## src/rtl/rr_demux_sched_if.sv

```systemverilog
// rtl/rr_demux_sched_if.sv - request/grant bundle between requesters and the round-robin demux scheduler
interface rr_demux_sched_if #(
  parameter int BURST_W = 4
);
  logic [7:0]         req;
  logic [BURST_W-1:0] burst_len;
  logic [2:0]         sel;
  logic               in;
  logic               busy;
  logic               grant_done;

  modport master (
    output req, burst_len,
    input  sel, in, busy, grant_done
  );

  modport slave (
    input  req, burst_len,
    output sel, in, busy, grant_done
  );
endinterface

```

## src/rtl/rr_demux_sched.sv

```systemverilog
// rtl/rr_demux_sched.sv - round-robin scheduler driving the select and data input of a 1-to-8 demux
module rr_demux_sched #(
  parameter int BURST_W = 4
) (
  input  logic              clk,
  input  logic              rst,
  rr_demux_sched_if.slave   bus
);
  typedef enum logic [1:0] {IDLE, GRANT, GAP} state_t;

  state_t             state_q, state_d;
  logic [2:0]         last_q, last_d;
  logic [2:0]         sel_q, sel_d;
  logic [BURST_W-1:0] cnt_q, cnt_d;
  logic               in_q, in_d;
  logic               busy_q, busy_d;
  logic               done_q, done_d;

  logic               found;
  logic [2:0]         winner;
  logic [2:0]         idx;

  // Search starts just above the last served channel so it ends up with lowest priority.
  always_comb begin
    found  = 1'b0;
    winner = 3'd0;
    idx    = 3'd0;
    for (int i = 1; i <= 8; i++) begin
      idx = last_q + 3'(i);
      if (!found && bus.req[idx]) begin
        found  = 1'b1;
        winner = idx;
      end
    end
  end

  always_comb begin
    state_d = state_q;
    last_d  = last_q;
    sel_d   = sel_q;
    cnt_d   = cnt_q;
    case (state_q)
      GRANT: begin
        if (cnt_q == BURST_W'(1) || !bus.req[sel_q]) begin
          state_d = GAP;
          last_d  = sel_q;
        end else begin
          cnt_d = cnt_q - BURST_W'(1);
        end
      end
      default: begin
        // last was already updated on entry to GAP, so GAP arbitrates against the just-finished channel.
        if (found) begin
          state_d = GRANT;
          sel_d   = winner;
          cnt_d   = (bus.burst_len == '0) ? BURST_W'(1) : bus.burst_len;
        end else begin
          state_d = IDLE;
        end
      end
    endcase
    in_d   = (state_d == GRANT);
    busy_d = (state_d == GRANT);
    done_d = (state_d == GAP);
  end

  always_ff @(posedge clk) begin
    if (rst) begin
      state_q <= IDLE;
      last_q  <= 3'd7;
      sel_q   <= 3'd0;
      cnt_q   <= '0;
      in_q    <= 1'b0;
      busy_q  <= 1'b0;
      done_q  <= 1'b0;
    end else begin
      state_q <= state_d;
      last_q  <= last_d;
      sel_q   <= sel_d;
      cnt_q   <= cnt_d;
      in_q    <= in_d;
      busy_q  <= busy_d;
      done_q  <= done_d;
    end
  end

  assign bus.sel        = sel_q;
  assign bus.in         = in_q;
  assign bus.busy       = busy_q;
  assign bus.grant_done = done_q;
endmodule

```

## src/flat_wrapper.sv

```systemverilog
// flat-port wrapper written by rule: the top's interface ports become plain ports
module rr_demux_sched_flat 
#(
  parameter int BURST_W = 4
)
  (clk, rst, bus_req, bus_burst_len, bus_sel, bus_in, bus_busy, bus_grant_done);
  rr_demux_sched_if #(.BURST_W(BURST_W)) bus_i ();
  input  logic clk;
  input  logic rst;
  input wire logic [$bits(bus_i.req)-1:0] bus_req;
  input wire logic [$bits(bus_i.burst_len)-1:0] bus_burst_len;
  output wire logic [$bits(bus_i.sel)-1:0] bus_sel;
  output wire logic [$bits(bus_i.in)-1:0] bus_in;
  output wire logic [$bits(bus_i.busy)-1:0] bus_busy;
  output wire logic [$bits(bus_i.grant_done)-1:0] bus_grant_done;
  assign bus_i.req = bus_req;
  assign bus_i.burst_len = bus_burst_len;
  assign bus_sel = bus_i.sel;
  assign bus_in = bus_i.in;
  assign bus_busy = bus_i.busy;
  assign bus_grant_done = bus_i.grant_done;
  rr_demux_sched #(.BURST_W(BURST_W)) u_core (.clk(clk), .rst(rst), .bus(bus_i));
endmodule
```

## config.mk

```make
export PLATFORM = asap7
export DESIGN_NAME = rr_demux_sched_flat
export DESIGN_NICKNAME = d
export VERILOG_FILES = /design/src/rtl/rr_demux_sched_if.sv /design/src/rtl/rr_demux_sched.sv /design/src/flat_wrapper.sv
export SDC_FILE = /design/constraint.sdc
export NUM_CORES = 1
export LEC_CHECK = 0
export BUFFER_PORTS_ARGS = -buffer_cell BUFx2_ASAP7_75t_R
export CORE_ASPECT_RATIO = 1.2
export CORE_MARGIN = 1
export CORE_UTILIZATION = 50
export CORNER = TC
export CTS_CLUSTER_SIZE = 30
export DETAILED_ROUTE_END_ITERATION = 7
export GPL_TIMING_DRIVEN = 0
export PLACE_DENSITY = 0.82
export SLEW_MARGIN = 20
export SYNTH_ARGS = -nofsm -noshare
export SYNTH_HDL_FRONTEND = slang
export SYNTH_SLANG_ARGS = --single-unit
```

## constraint.sdc

```tcl
# times in ps, capacitances in fF
create_clock -name clk -period 480 [get_ports clk]
set_clock_uncertainty 20 [all_clocks]
set_input_delay 96 -clock clk [delete_from_list [all_inputs] [get_ports clk]]
set_output_delay 96 -clock clk [all_outputs]
set_load 0.5 [all_outputs]
```

## Word level (Yosys, flattened, before mapping)

Index checks and enable logic that the tools add are counted.

- Register bits after elaboration: 14
- Bits of input ports: 14
- Output and inout port bits: 6
- Logic and storage cells: 91

- Add/subtract/negate cells: 8
- Order comparisons: 9
- Equal/unequal tests: 5
- Muxes and demuxes: 41
- Bitwise gates (word level): 1
- Reductions and logical operators: 21

Operators by type and width:

| operator | number |
|---|---|
| 3-bit by 4-bit < comparator with 1-bit output, second input constant | 9 |
| 1-bit binary-select mux with 3-bit select | 9 |
| 3-bit 2-to-1 mux | 8 |
| 1-bit 2-to-1 mux | 18 |
| 4-bit 2-to-1 mux | 4 |
| 3-bit adder, second input constant | 4 |
| 1-bit logical NOT | 8 |
| 1-bit logical AND | 7 |
| 3-bit by 2-bit adder with 3-bit output, second input constant | 2 |
| 2-bit AND reduction | 3 |
| 2-bit by 1-bit equality test with 1-bit output, second input constant | 2 |
| 4-bit by 1-bit equality test with 1-bit output, second input constant | 1 |
| 4-bit logical NOT | 1 |
| 2-bit 2-to-1 mux | 2 |
| 4-bit by 1-bit subtractor with 4-bit output, second input constant | 1 |
| 3-bit by 1-bit adder with 3-bit output, second input constant | 1 |
| 2-bit equality test, second input constant | 1 |
| 2-bit != test, second input constant | 1 |
| 2-bit nonzero test | 1 |
| 1-bit logical OR | 1 |
| 1-bit NOT | 1 |

## Longest topological paths before layout

Gate-level depths: netlist of run 1.

- Word-level depth: 28
- Depth in mapped cells: 9
- Mapped depth without buffers: 8

## Least setup slack after synthesis of run 1

No wires, ideal clock.

- Path kind: input to register
- From: input port bus_req[5]
- To: register u_core.sel_q[2] (netlist: u_core.bus.sel[2])
- Setup time: 20.1 ps
- Data arrival time: 331.7 ps
- Required time: 439.9 ps
- Path slack: 108.2 ps
- Cell stages on the path: 9
- Path buffers: 1
- Path through: NAND2x1 -> OA211x2 -> BUFx2 -> OA22x2 -> AND4x2 -> AND3x4 -> AO21x2 -> OR3x1 -> AND3x2

- Word-level cells in the longest chain between the ends: 25
- Elaborated cells on any way between the ends: 47
- Classes of those cells: 32 x mux; 15 x reduce/logical

RTL lines:

| what | RTL line | RTL |
|---|---|---|
| start: declaration | flat_wrapper.sv:10 | `input wire logic [$bits(bus_i.req)-1:0] bus_req;` |
| 1-bit binary-select mux with 3-bit select | rr_demux_sched.sv:30 | `if (!found && bus.req[idx]) begin` |
| 1-bit 2-to-1 mux (implied by the code) | rr_demux_sched.sv:30 |  |
| 1-bit 2-to-1 mux | rr_demux_sched.sv:30 |  |
| 1-bit logical NOT | rr_demux_sched.sv:30 |  |
| 1-bit logical AND | rr_demux_sched.sv:30 |  |
| 1-bit 2-to-1 mux | rr_demux_sched.sv:30 |  |
| 1-bit logical NOT | rr_demux_sched.sv:30 |  |
| 1-bit logical AND | rr_demux_sched.sv:30 |  |
| [9 not listed] | - |  |
| 1-bit 2-to-1 mux | rr_demux_sched.sv:30 |  |
| 1-bit logical NOT | rr_demux_sched.sv:30 |  |
| 1-bit logical AND | rr_demux_sched.sv:30 |  |
| 1-bit 2-to-1 mux | rr_demux_sched.sv:30 |  |
| 1-bit logical NOT | rr_demux_sched.sv:30 |  |
| 1-bit logical AND | rr_demux_sched.sv:30 |  |
| 1-bit 2-to-1 mux | rr_demux_sched.sv:30 |  |
| 2-bit AND reduction (no line) | - |  |
| end signal: assignment | rr_demux_sched.sv:79 | `sel_q <= sel_d;` |
| end: declaration | rr_demux_sched.sv:13 | `logic [2:0] sel_q, sel_d;` |

Several ways; a longest one is shown, not always the timed one. The select of a mux whose other input is x is not followed.
A chain may end at the register's enable or synchronous reset.

## Final worst setup path of run 1

- From: register u_core.last_q[1]
- To: register u_core.sel_q[2] (netlist: u_core.bus.sel[2])

- Word-level cells in the longest chain between the ends: 26
- Elaborated cells on any way between the ends: 54
- Classes of those cells: 7 x add/sub; 32 x mux; 15 x reduce/logical

RTL lines:

| what | RTL line | RTL |
|---|---|---|
| start: declaration | rr_demux_sched.sv:12 | `logic [2:0] last_q, last_d;` |
| start signal: assignment | rr_demux_sched.sv:78 | `last_q <= last_d;` |
| 3-bit by 1-bit adder with 3-bit output | rr_demux_sched.sv:29 | `idx = last_q + 3'(i);` |
| 1-bit binary-select mux with 3-bit select | rr_demux_sched.sv:30 |  |
| 1-bit 2-to-1 mux (implied by the code) | rr_demux_sched.sv:30 |  |
| 1-bit 2-to-1 mux | rr_demux_sched.sv:30 |  |
| 1-bit logical NOT | rr_demux_sched.sv:30 |  |
| 1-bit logical AND | rr_demux_sched.sv:30 |  |
| 1-bit 2-to-1 mux | rr_demux_sched.sv:30 |  |
| 1-bit logical NOT | rr_demux_sched.sv:30 |  |
| [10 not listed] | - |  |
| 1-bit 2-to-1 mux | rr_demux_sched.sv:30 |  |
| 1-bit logical NOT | rr_demux_sched.sv:30 |  |
| 1-bit logical AND | rr_demux_sched.sv:30 |  |
| 1-bit 2-to-1 mux | rr_demux_sched.sv:30 |  |
| 1-bit logical NOT | rr_demux_sched.sv:30 |  |
| 1-bit logical AND | rr_demux_sched.sv:30 |  |
| 1-bit 2-to-1 mux | rr_demux_sched.sv:30 |  |
| 2-bit AND reduction (no line) | - |  |

Several ways; a longest one is shown, not always the timed one. The select of a mux whose other input is x is not followed.

==> qor.txt, run 1 <==
Largest driver fanout on the critical path - 10
Start point of the worst hold path - u_core.cnt_q[0]
Number of synthesis warnings - 1
GRT M3 Usage - 15.37%
Clock Pin Slew Worst Setup and Hold Paths - 22 ps
Mean number of vias per cell - 6.822
Hpwl dp - 338.2 um
Required time worst endpoint - 490 ps
Share of the synthesized area in the top cell type - 16.35%
Area delta synth->final - 15.12%
Number of DRC violations after detailed routing - 0
Slew HR - 81.63%
Pwr/cell area - 16,270 mW/mm2
Number of clock buffers inserted by TritonCTS - 3
Number of buffer cells added on primary ports - 19
Pre-antenna DRT Iters - 2
Async set-reset flop share out of synthesis - 0%
Sequential share of the synthesized area - 16.35%
Unrepaired setup endpoints after global routing - no
CORE AREA - 41.70 um2
Drt wl/cell - 1.543 um
Wire length of the first global-routing pass - 684 um
Hold Path Depth - 2
Mean Syn Cell Area - 0.1103 um2
Area of placed instances - 24.30 um2
Register bit count reported by yosys - 12
Worst setup EP type - flop
Logic depth of the worst register-to-register path - 9
Number of inserted filler cells in the final layout - 259
Share of layout cells above drive strength 1 - 40.09%
Status - finished, final reports clean
Clk root buf - BUFx2_ASAP7_75t_R
GR Overflow Total - 0
Most instantiated flip-flop cell in the synthesis netlist - DFFHQNx1_ASAP7_75t_R
Routed WL - 415 um
Top-Level Pins - 20
TritonCTS clock tree - built
Clock net sink count - 12
Worst-case vdd ir drop - 2.709 mV
Vias in the first global route - 1,659
Fin area - 24.64 um2
Hold Crit Class - flop to flop
P_leak - 0.02057 uW
Detail Route Antenna Nets - 0
M2 demand-to-capacity share in global routing - 15.82%
Most common cell in the netlist - NAND2x1_ASAP7_75t_R
Reg2reg end - u_core.bus.sel[2]
Number of cell rows - 26
Post-Syn Instances - 194
Launching point of the worst reg2reg path - u_core.last_q[1]
Buffers inserted during post-CTS setup optimization - 0
Endpoint of the worst hold-timing path - u_core.cnt_q[0]
Drt first-iter violations - 44
Path type of the worst setup path - flop to flop
Floorplan die area - 73.07 um2
Most used routing layer in global routing - M2
Worst setup slack for register-to-register paths - 99 ps
Diode insertion count for antenna repair - 0
Die W - 7.972 um
Clock latency on the worst-skew pair - 41 ps
Cell Area, Synth - 21.40 um2
Synth area leaders - DFFHQNx1_ASAP7_75t_R, OA211x2_ASAP7_75t_R, NAND2x1_ASAP7_75t_R, OR3x1_ASAP7_75t_R, AO21x1_ASAP7_75t_R
Max-slew violation count - 0
Max Clock Freq - 2.626 GHz
Final layout net count - 232
Post-route setup TNS - 0 ps
Final Hold Vio Count - 0
RD Place Congestion - 0.5102
Initial Utilization - 51.33%
Clock period minus final worst setup slack - 380.8 ps
Most frequent cells after synthesis - NAND2x1_ASAP7_75t_R, OA211x2_ASAP7_75t_R, INVx1_ASAP7_75t_R, OR3x1_ASAP7_75t_R, AO21x1_ASAP7_75t_R
Count of maximum capacitance violations - 0
Final setup violation count - 0
Global routing usage on M4 - 1.493%
Height of the chip - 9.166 um
Arrival time at the worst endpoint - 391 ps
Pin count of the biggest net entering global routing - 11
Fin crit share - 79.34%
Net count after synthesis - 208
Critical Path Source Type - flop
Hold buffer count at cts - 0
Resize count post-CTS - 0
Via total after detailed routing - 1,835
Number of levels the H-tree was split into - 1
Number of distinct library cells after synthesis - 34
Max Buffers Root-to-Sink - 2
Cell accounting for the most synthesized area - DFFHQNx1_ASAP7_75t_R
Transition time at the pin with the least slew margin - 58.77 ps
Combined global-route utilization of all metal layers - 7.251%
==> worst max-delay path by stage <==
| stage | slack, ps | to | startpoint | depth (start not counted) |
|---|---|---|---|---|
| 2_1_floorplan | 108 | u_core.bus.sel[2] | bus_req[5] | 9 |
| 3_3_place_gp | 74 | u_core.bus.sel[2] | bus_req[7] | 10 |
| 3_5_place_dp | 74 | u_core.bus.sel[2] | bus_req[7] | 10 |
| 4_1_cts | 102 | u_core.bus.sel[2] | u_core.last_q[1] | 9 |
| 5_1_grt | 93 | u_core.bus.sel[2] | u_core.last_q[1] | 9 |
| 6_report | 99 | u_core.bus.sel[2] | u_core.last_q[1] | 9 |
==> stage by stage <==
| stage | util, % | power [uW] | worst slack, ps | std cells | hold slack (ps) |
|---|---|---|---|---|---|
| after global routing | 59.09 | 417.1 | 93.46 | 269 | 51.50 |
| after CTS | 59.09 | 401.0 | 102.4 | 269 | 46.06 |
| after detailed placement | 58.29 | 381.1 | 74.39 | 265 | 46.26 |
| after global placement | 58.29 | 380.0 | 73.54 | 265 | 45.65 |
| final | 59.09 | 401.0 | 99.18 | 269 | 46.43 |
| after floorplan | - | 348.1 | 108.2 | 194 | 42.86 |
==> metal layers <==
metal  wire [um]  vias up
M6             0        0
M3           222       81
M4            20       19
M1             -      744
M5            14        0
M2           158      991
M7             0        -
==> layout by cell type (no fill, tap or decap), types with 7 or more instances in the layout <==
cell	synthesis	routed
BUFx2_ASAP7_75t_R	5	27
NAND2x1_ASAP7_75t_R	27	27
OA211x2_ASAP7_75t_R	21	21
INVx1_ASAP7_75t_R	19	19
OR3x1_ASAP7_75t_R	19	19
AO21x1_ASAP7_75t_R	16	16
DFFHQNx1_ASAP7_75t_R	12	12
AND2x2_ASAP7_75t_R	7	7
AND3x1_ASAP7_75t_R	7	7
==> critical path, stage by stage, from the launching register on <==
cell	delay, ps
DFFHQNx1_ASAP7_75t_R	75
BUFx12f_ASAP7_75t_R	32
BUFx12f_ASAP7_75t_R	21
XOR2x2_ASAP7_75t_R	33
OR3x1_ASAP7_75t_R	28
AND4x2_ASAP7_75t_R	45
AND3x4_ASAP7_75t_R	33
AO21x2_ASAP7_75t_R	32
OR3x1_ASAP7_75t_R	20
AND3x2_ASAP7_75t_R	27
==> cell families (layout without fill, tap and decap cells) <==
family / after synthesis / in the layout / share of synthesized area, %
AOI/OAI and AO/OA: 63 / 63 / 33.45
DFF: 12 / 12 / 16.35
and+or+nand+nor: 83 / 83 / 36.04
buffers and inverters: 30 / 53 / 9.673
xor gates and xnor gates: 6 / 6 / 4.496
==> flip-flops by register name (all words and copies together), names as in the netlist <==
name,count
u_core.bus.grant_done,1
u_core.last_q,3
u_core.state_q,1
u_core.cnt_q,4
u_core.bus.sel,3
==> area by class of cell <==
cell class	count	area (um2)	share of cell area (%)
multi-input combinational	152	15.83	64.26
sequential	12	3.499	14.20
tap	52	1.516	6.154
timing repair buffer	19	1.385	5.621
buffer	10	1.181	4.793
inverter	20	0.8894	3.609
clock buffer	4	0.3353	1.361
==> power breakdown <==
part | total, uW | switching, uW | internal [uW]
clock network | 20.0 | 9.82 | 10.2
registers | 61.3 | 11.6 | 49.7
logic | 320 | 158 | 161
total | 401 | 180 | 221
Power figures use the tool's default switching activity.
==> run 2: changes to the inputs <==
Settings changed: ABC_AREA from default to 1, PLACE_DENSITY 0.82 to 0.84.
Clock period 480 ps to 330 ps, I/O delays scaled along.
==> qor.txt, run 2 <==
Register with the most flip-flops - u_core.cnt_q
Max Buffers Root-to-Sink - 2 (unchanged)
Number of cell rows - 27 (+3.8%)
Floorplan die area - 80.03 um2 (+9.5%)
Clock Pin Slew Worst Setup and Hold Paths - 24 ps (+2 ps)
Post-route setup TNS - -406.2 ps (-406.2 ps)
Clk root buf - BUFx2_ASAP7_75t_R
Fin crit share - 116.3% (+37 points)
Combined global-route utilization of all metal layers - 7.689% (+0.44 points)
M4 wire len - 37 um (+85%)
Routed WL - 456 um (+9.9%)
Clock period minus final worst setup slack - 383.9 ps (+3.060 ps)
Vias in the first global route - 1,951 (+18%)
Number of synthesis warnings - 1 (unchanged)
Most frequent standard cell in the layout excluding fill and tap cells - OAI21x1_ASAP7_75t_R
Required time worst endpoint - 339 ps (-151 ps)
Height of the chip - 9.602 um (+4.8%)
Number of clock buffers inserted by TritonCTS - 3 (unchanged)
Clock net sink count - 12 (unchanged)
RD Place Congestion - 0.5180 (+1.5%)
M3 Wirelength - 248 um (+12%)
Cell accounting for the most synthesized area - DFFHQNx1_ASAP7_75t_R
Initial Utilization - 52.74% (+1.4 points)
Top-Level Pins - 20 (unchanged)
Most frequent cells after synthesis - OAI21x1_ASAP7_75t_R, INVx1_ASAP7_75t_R, NOR2x1_ASAP7_75t_R
Most instantiated flip-flop cell in the synthesis netlist - DFFHQNx1_ASAP7_75t_R
Wl on M2 - 153 um (-3.2%)
Diode insertion count for antenna repair - 0 (unchanged)
Status - finished with violations
Flip-flop count of the largest register, all copies and words added - 4 (unchanged)
Die W - 8.335 um (+4.6%)
Via total after detailed routing - 1,914 (+4.3%)
Slew HR - 73.24% (-8.4 points)
Transition time at the pin with the least slew margin - 85.64 ps (+26.87 ps)
Sequential share of the synthesized area - 14.53% (-1.8 points)
Detail Route Antenna Nets - 0 (unchanged)
Area delta synth->final - 22.52%
Wire length of the first global-routing pass - 789 um (+15%)
Logic depth of the worst register-to-register path - 14 (+5)
Worst setup EP type - flop
Mean Syn Cell Area - 0.1105 um2 (+0.15%)
Count of maximum capacitance violations - 0 (unchanged)
Net count after synthesis - 232 (+12%)
Start point of the worst hold path - rst
Number of buffer cells added on primary ports - 18 (-1)
Post-Syn Instances - 218 (+12%)
Reg2reg end - u_core.cnt_q[1]
Synth area leaders - DFFHQNx1_ASAP7_75t_R, OAI21x1_ASAP7_75t_R, AOI21x1_ASAP7_75t_R, NOR2x1_ASAP7_75t_R, NAND2x1_ASAP7_75t_R
Drt first-iter violations - 17 (-61%)
GR Overflow Total - 0 (unchanged)
Final layout net count - 276 (+19%)
Critical Path Source Type - flop
Cell Area, Synth - 24.09 um2 (+13%)
Hold Path Depth - 2 (unchanged)
Arrival time at the worst endpoint - 393 ps (+2 ps)
Most common cell in the netlist - OAI21x1_ASAP7_75t_R
Hold buffer count at cts - 0 (unchanged)
CORE AREA - 45.66 um2 (+9.5%)
TritonCTS clock tree - built
Hold Crit Class - input pin to flop
Clock latency on the worst-skew pair - 42 ps (about the same)
Async set-reset flop share out of synthesis - 0% (unchanged)
Max-slew violation count - 0 (unchanged)
Hpwl dp - 371.6 um (+9.9%)
Largest driver fanout on the critical path - 9 (-1)
Share of layout cells above drive strength 1 - 36.40% (-3.7 points)
Pin count of the biggest net entering global routing - 11 (unchanged)
Leading cell types in the layout, fill and taps excluded - OAI21x1_ASAP7_75t_R, INVx1_ASAP7_75t_R, BUFx2_ASAP7_75t_R
Number of DRC violations after detailed routing - 0 (unchanged)
Unrepaired setup endpoints after global routing - yes
Pre-antenna DRT Iters - 2 (unchanged)
Mean number of vias per cell - 6.076 (-11%)
Final Hold Vio Count - 0 (unchanged)
Final setup margin - -53.88 ps (-153.1 ps)
Final setup violation count - 8 (+8)
Share of the synthesized area in the top cell type - 14.53% (-1.8 points)
Endpoint of the worst hold-timing path - u_core.cnt_q[2]
Register bit count reported by yosys - 12 (unchanged)
Max Clock Freq - 2.605 GHz (-0.80%)
Number of distinct library cells after synthesis - 27 (-21%)
Path type of the worst setup path - flop to flop
Worst setup slack for register-to-register paths - -54 ps (-153 ps)
Launching point of the worst reg2reg path - u_core.last_q[0]
Number of levels the H-tree was split into - 1 (unchanged)
Failing checks - negative setup slack
Drt wl/cell - 1.448 um (-6.2%)
[run 2: cell count changes in the layout (fill, tap and decap cells not counted), moves of 9 or more]
| cell | before | now |
|---|---|---|
| OA211x2_ASAP7_75t_R | 21 | 0 |
| INVx1_ASAP7_75t_R | 19 | 28 |
| NOR2x1_ASAP7_75t_R | 5 | 20 |
| BUFx3_ASAP7_75t_R | 2 | 18 |
| NAND2x1_ASAP7_75t_R | 27 | 18 |
| OAI21x1_ASAP7_75t_R | 5 | 30 |
| OR3x1_ASAP7_75t_R | 19 | 5 |
| AOI21x1_ASAP7_75t_R | 5 | 19 |
[run 2: timing repair]
item                                    CTS  global route
endpoints found under the setup margin    8             8
resized for setup                         4             1
pin swaps                                 9            10
setup buffers                            16             5
[run 2: critical path, cell delays in order (launching register included)]
cell	delay [ps]
DFFHQNx1_ASAP7_75t_R	56
BUFx6f_ASAP7_75t_R	25
INVx2_ASAP7_75t_R	18
NAND2x1_ASAP7_75t_R	19
AO21x1_ASAP7_75t_R	23
OAI21x1_ASAP7_75t_R	15
NAND2x1_ASAP7_75t_R	17
AND2x2_ASAP7_75t_R	33
INVx2_ASAP7_75t_R	19
NOR3x2_ASAP7_75t_R	23
NAND3x1_ASAP7_75t_R	14
OAI21x1_ASAP7_75t_R	29
BUFx3_ASAP7_75t_R	30
NAND3x1_ASAP7_75t_R	11
AOI21x1_ASAP7_75t_R	13
[run 2: layout make-up]
cell class / count / area (um2)
buffer: 9 / 0.8748
clock buffer: 4 / 0.3353
fill: 248 / 16.15
inverter: 31 / 1.400
multi-input combinational: 166 / 18.50
sequential: 12 / 3.499
tap: 54 / 1.575
timing repair buffer: 39 / 3.324
[run 2: stage by stage]
| step | hold slack (ps) | worst slack, ps | util (%) | instances | instance area, um2 |
|---|---|---|---|---|---|
| floorplan | 51.00 | -63.92 | - | 218 | 24.09 |
| global placement | 53.17 | -88.05 | 59.07 | 290 | 26.97 |
| detailed placement | 54.71 | -92.22 | 59.07 | 290 | 26.97 |
| CTS | 24.38 | -54.32 | 63.54 | 310 | 29.01 |
| global route | 24.88 | -70.25 | 64.62 | 315 | 29.51 |
| finish | 25.37 | -53.88 | 64.62 | 315 | 29.51 |
[run 2: worst max-delay path by stage]
stage                     startpoint           endpoint  slack (ps)  cells after the start
floorplan           u_core.last_q[0]  u_core.bus.sel[0]         -64                     11
global placement    u_core.last_q[0]  u_core.state_q[0]         -88                     11
detailed placement  u_core.last_q[0]  u_core.state_q[0]         -92                     11
CTS                 u_core.last_q[0]  u_core.bus.sel[2]         -54                     13
global route        u_core.last_q[1]    u_core.cnt_q[1]         -70                     13
finish              u_core.last_q[0]    u_core.cnt_q[1]         -54                     14
[run 2: routing by layer]
metal,vias to the layer above,share of wire [%],GRT usage [%]
M3,84,54,17.73
M2,1013,34,14.96
M5,0,3.5,2.591
M6,0,0,0
M1,801,-,-
M4,16,8.1,1.531
M7,-,0,0
[run 2: kinds of logic after synthesis]
| kind of cell | count (synthesis) | synth area share (%) |
|---|---|---|
| AND/OR/NAND/NOR | 82 | 36.44 |
| AO/OA/AOI/OAI | 77 | 35.23 |
| buffers and inverters | 40 | 9.140 |
| flip-flops | 12 | 14.53 |
| XOR/XNOR | 7 | 4.661 |
Power of run 2 is not shown: default switching activity piles up to over one toggle a cycle in this logic, so the estimate is an artifact.
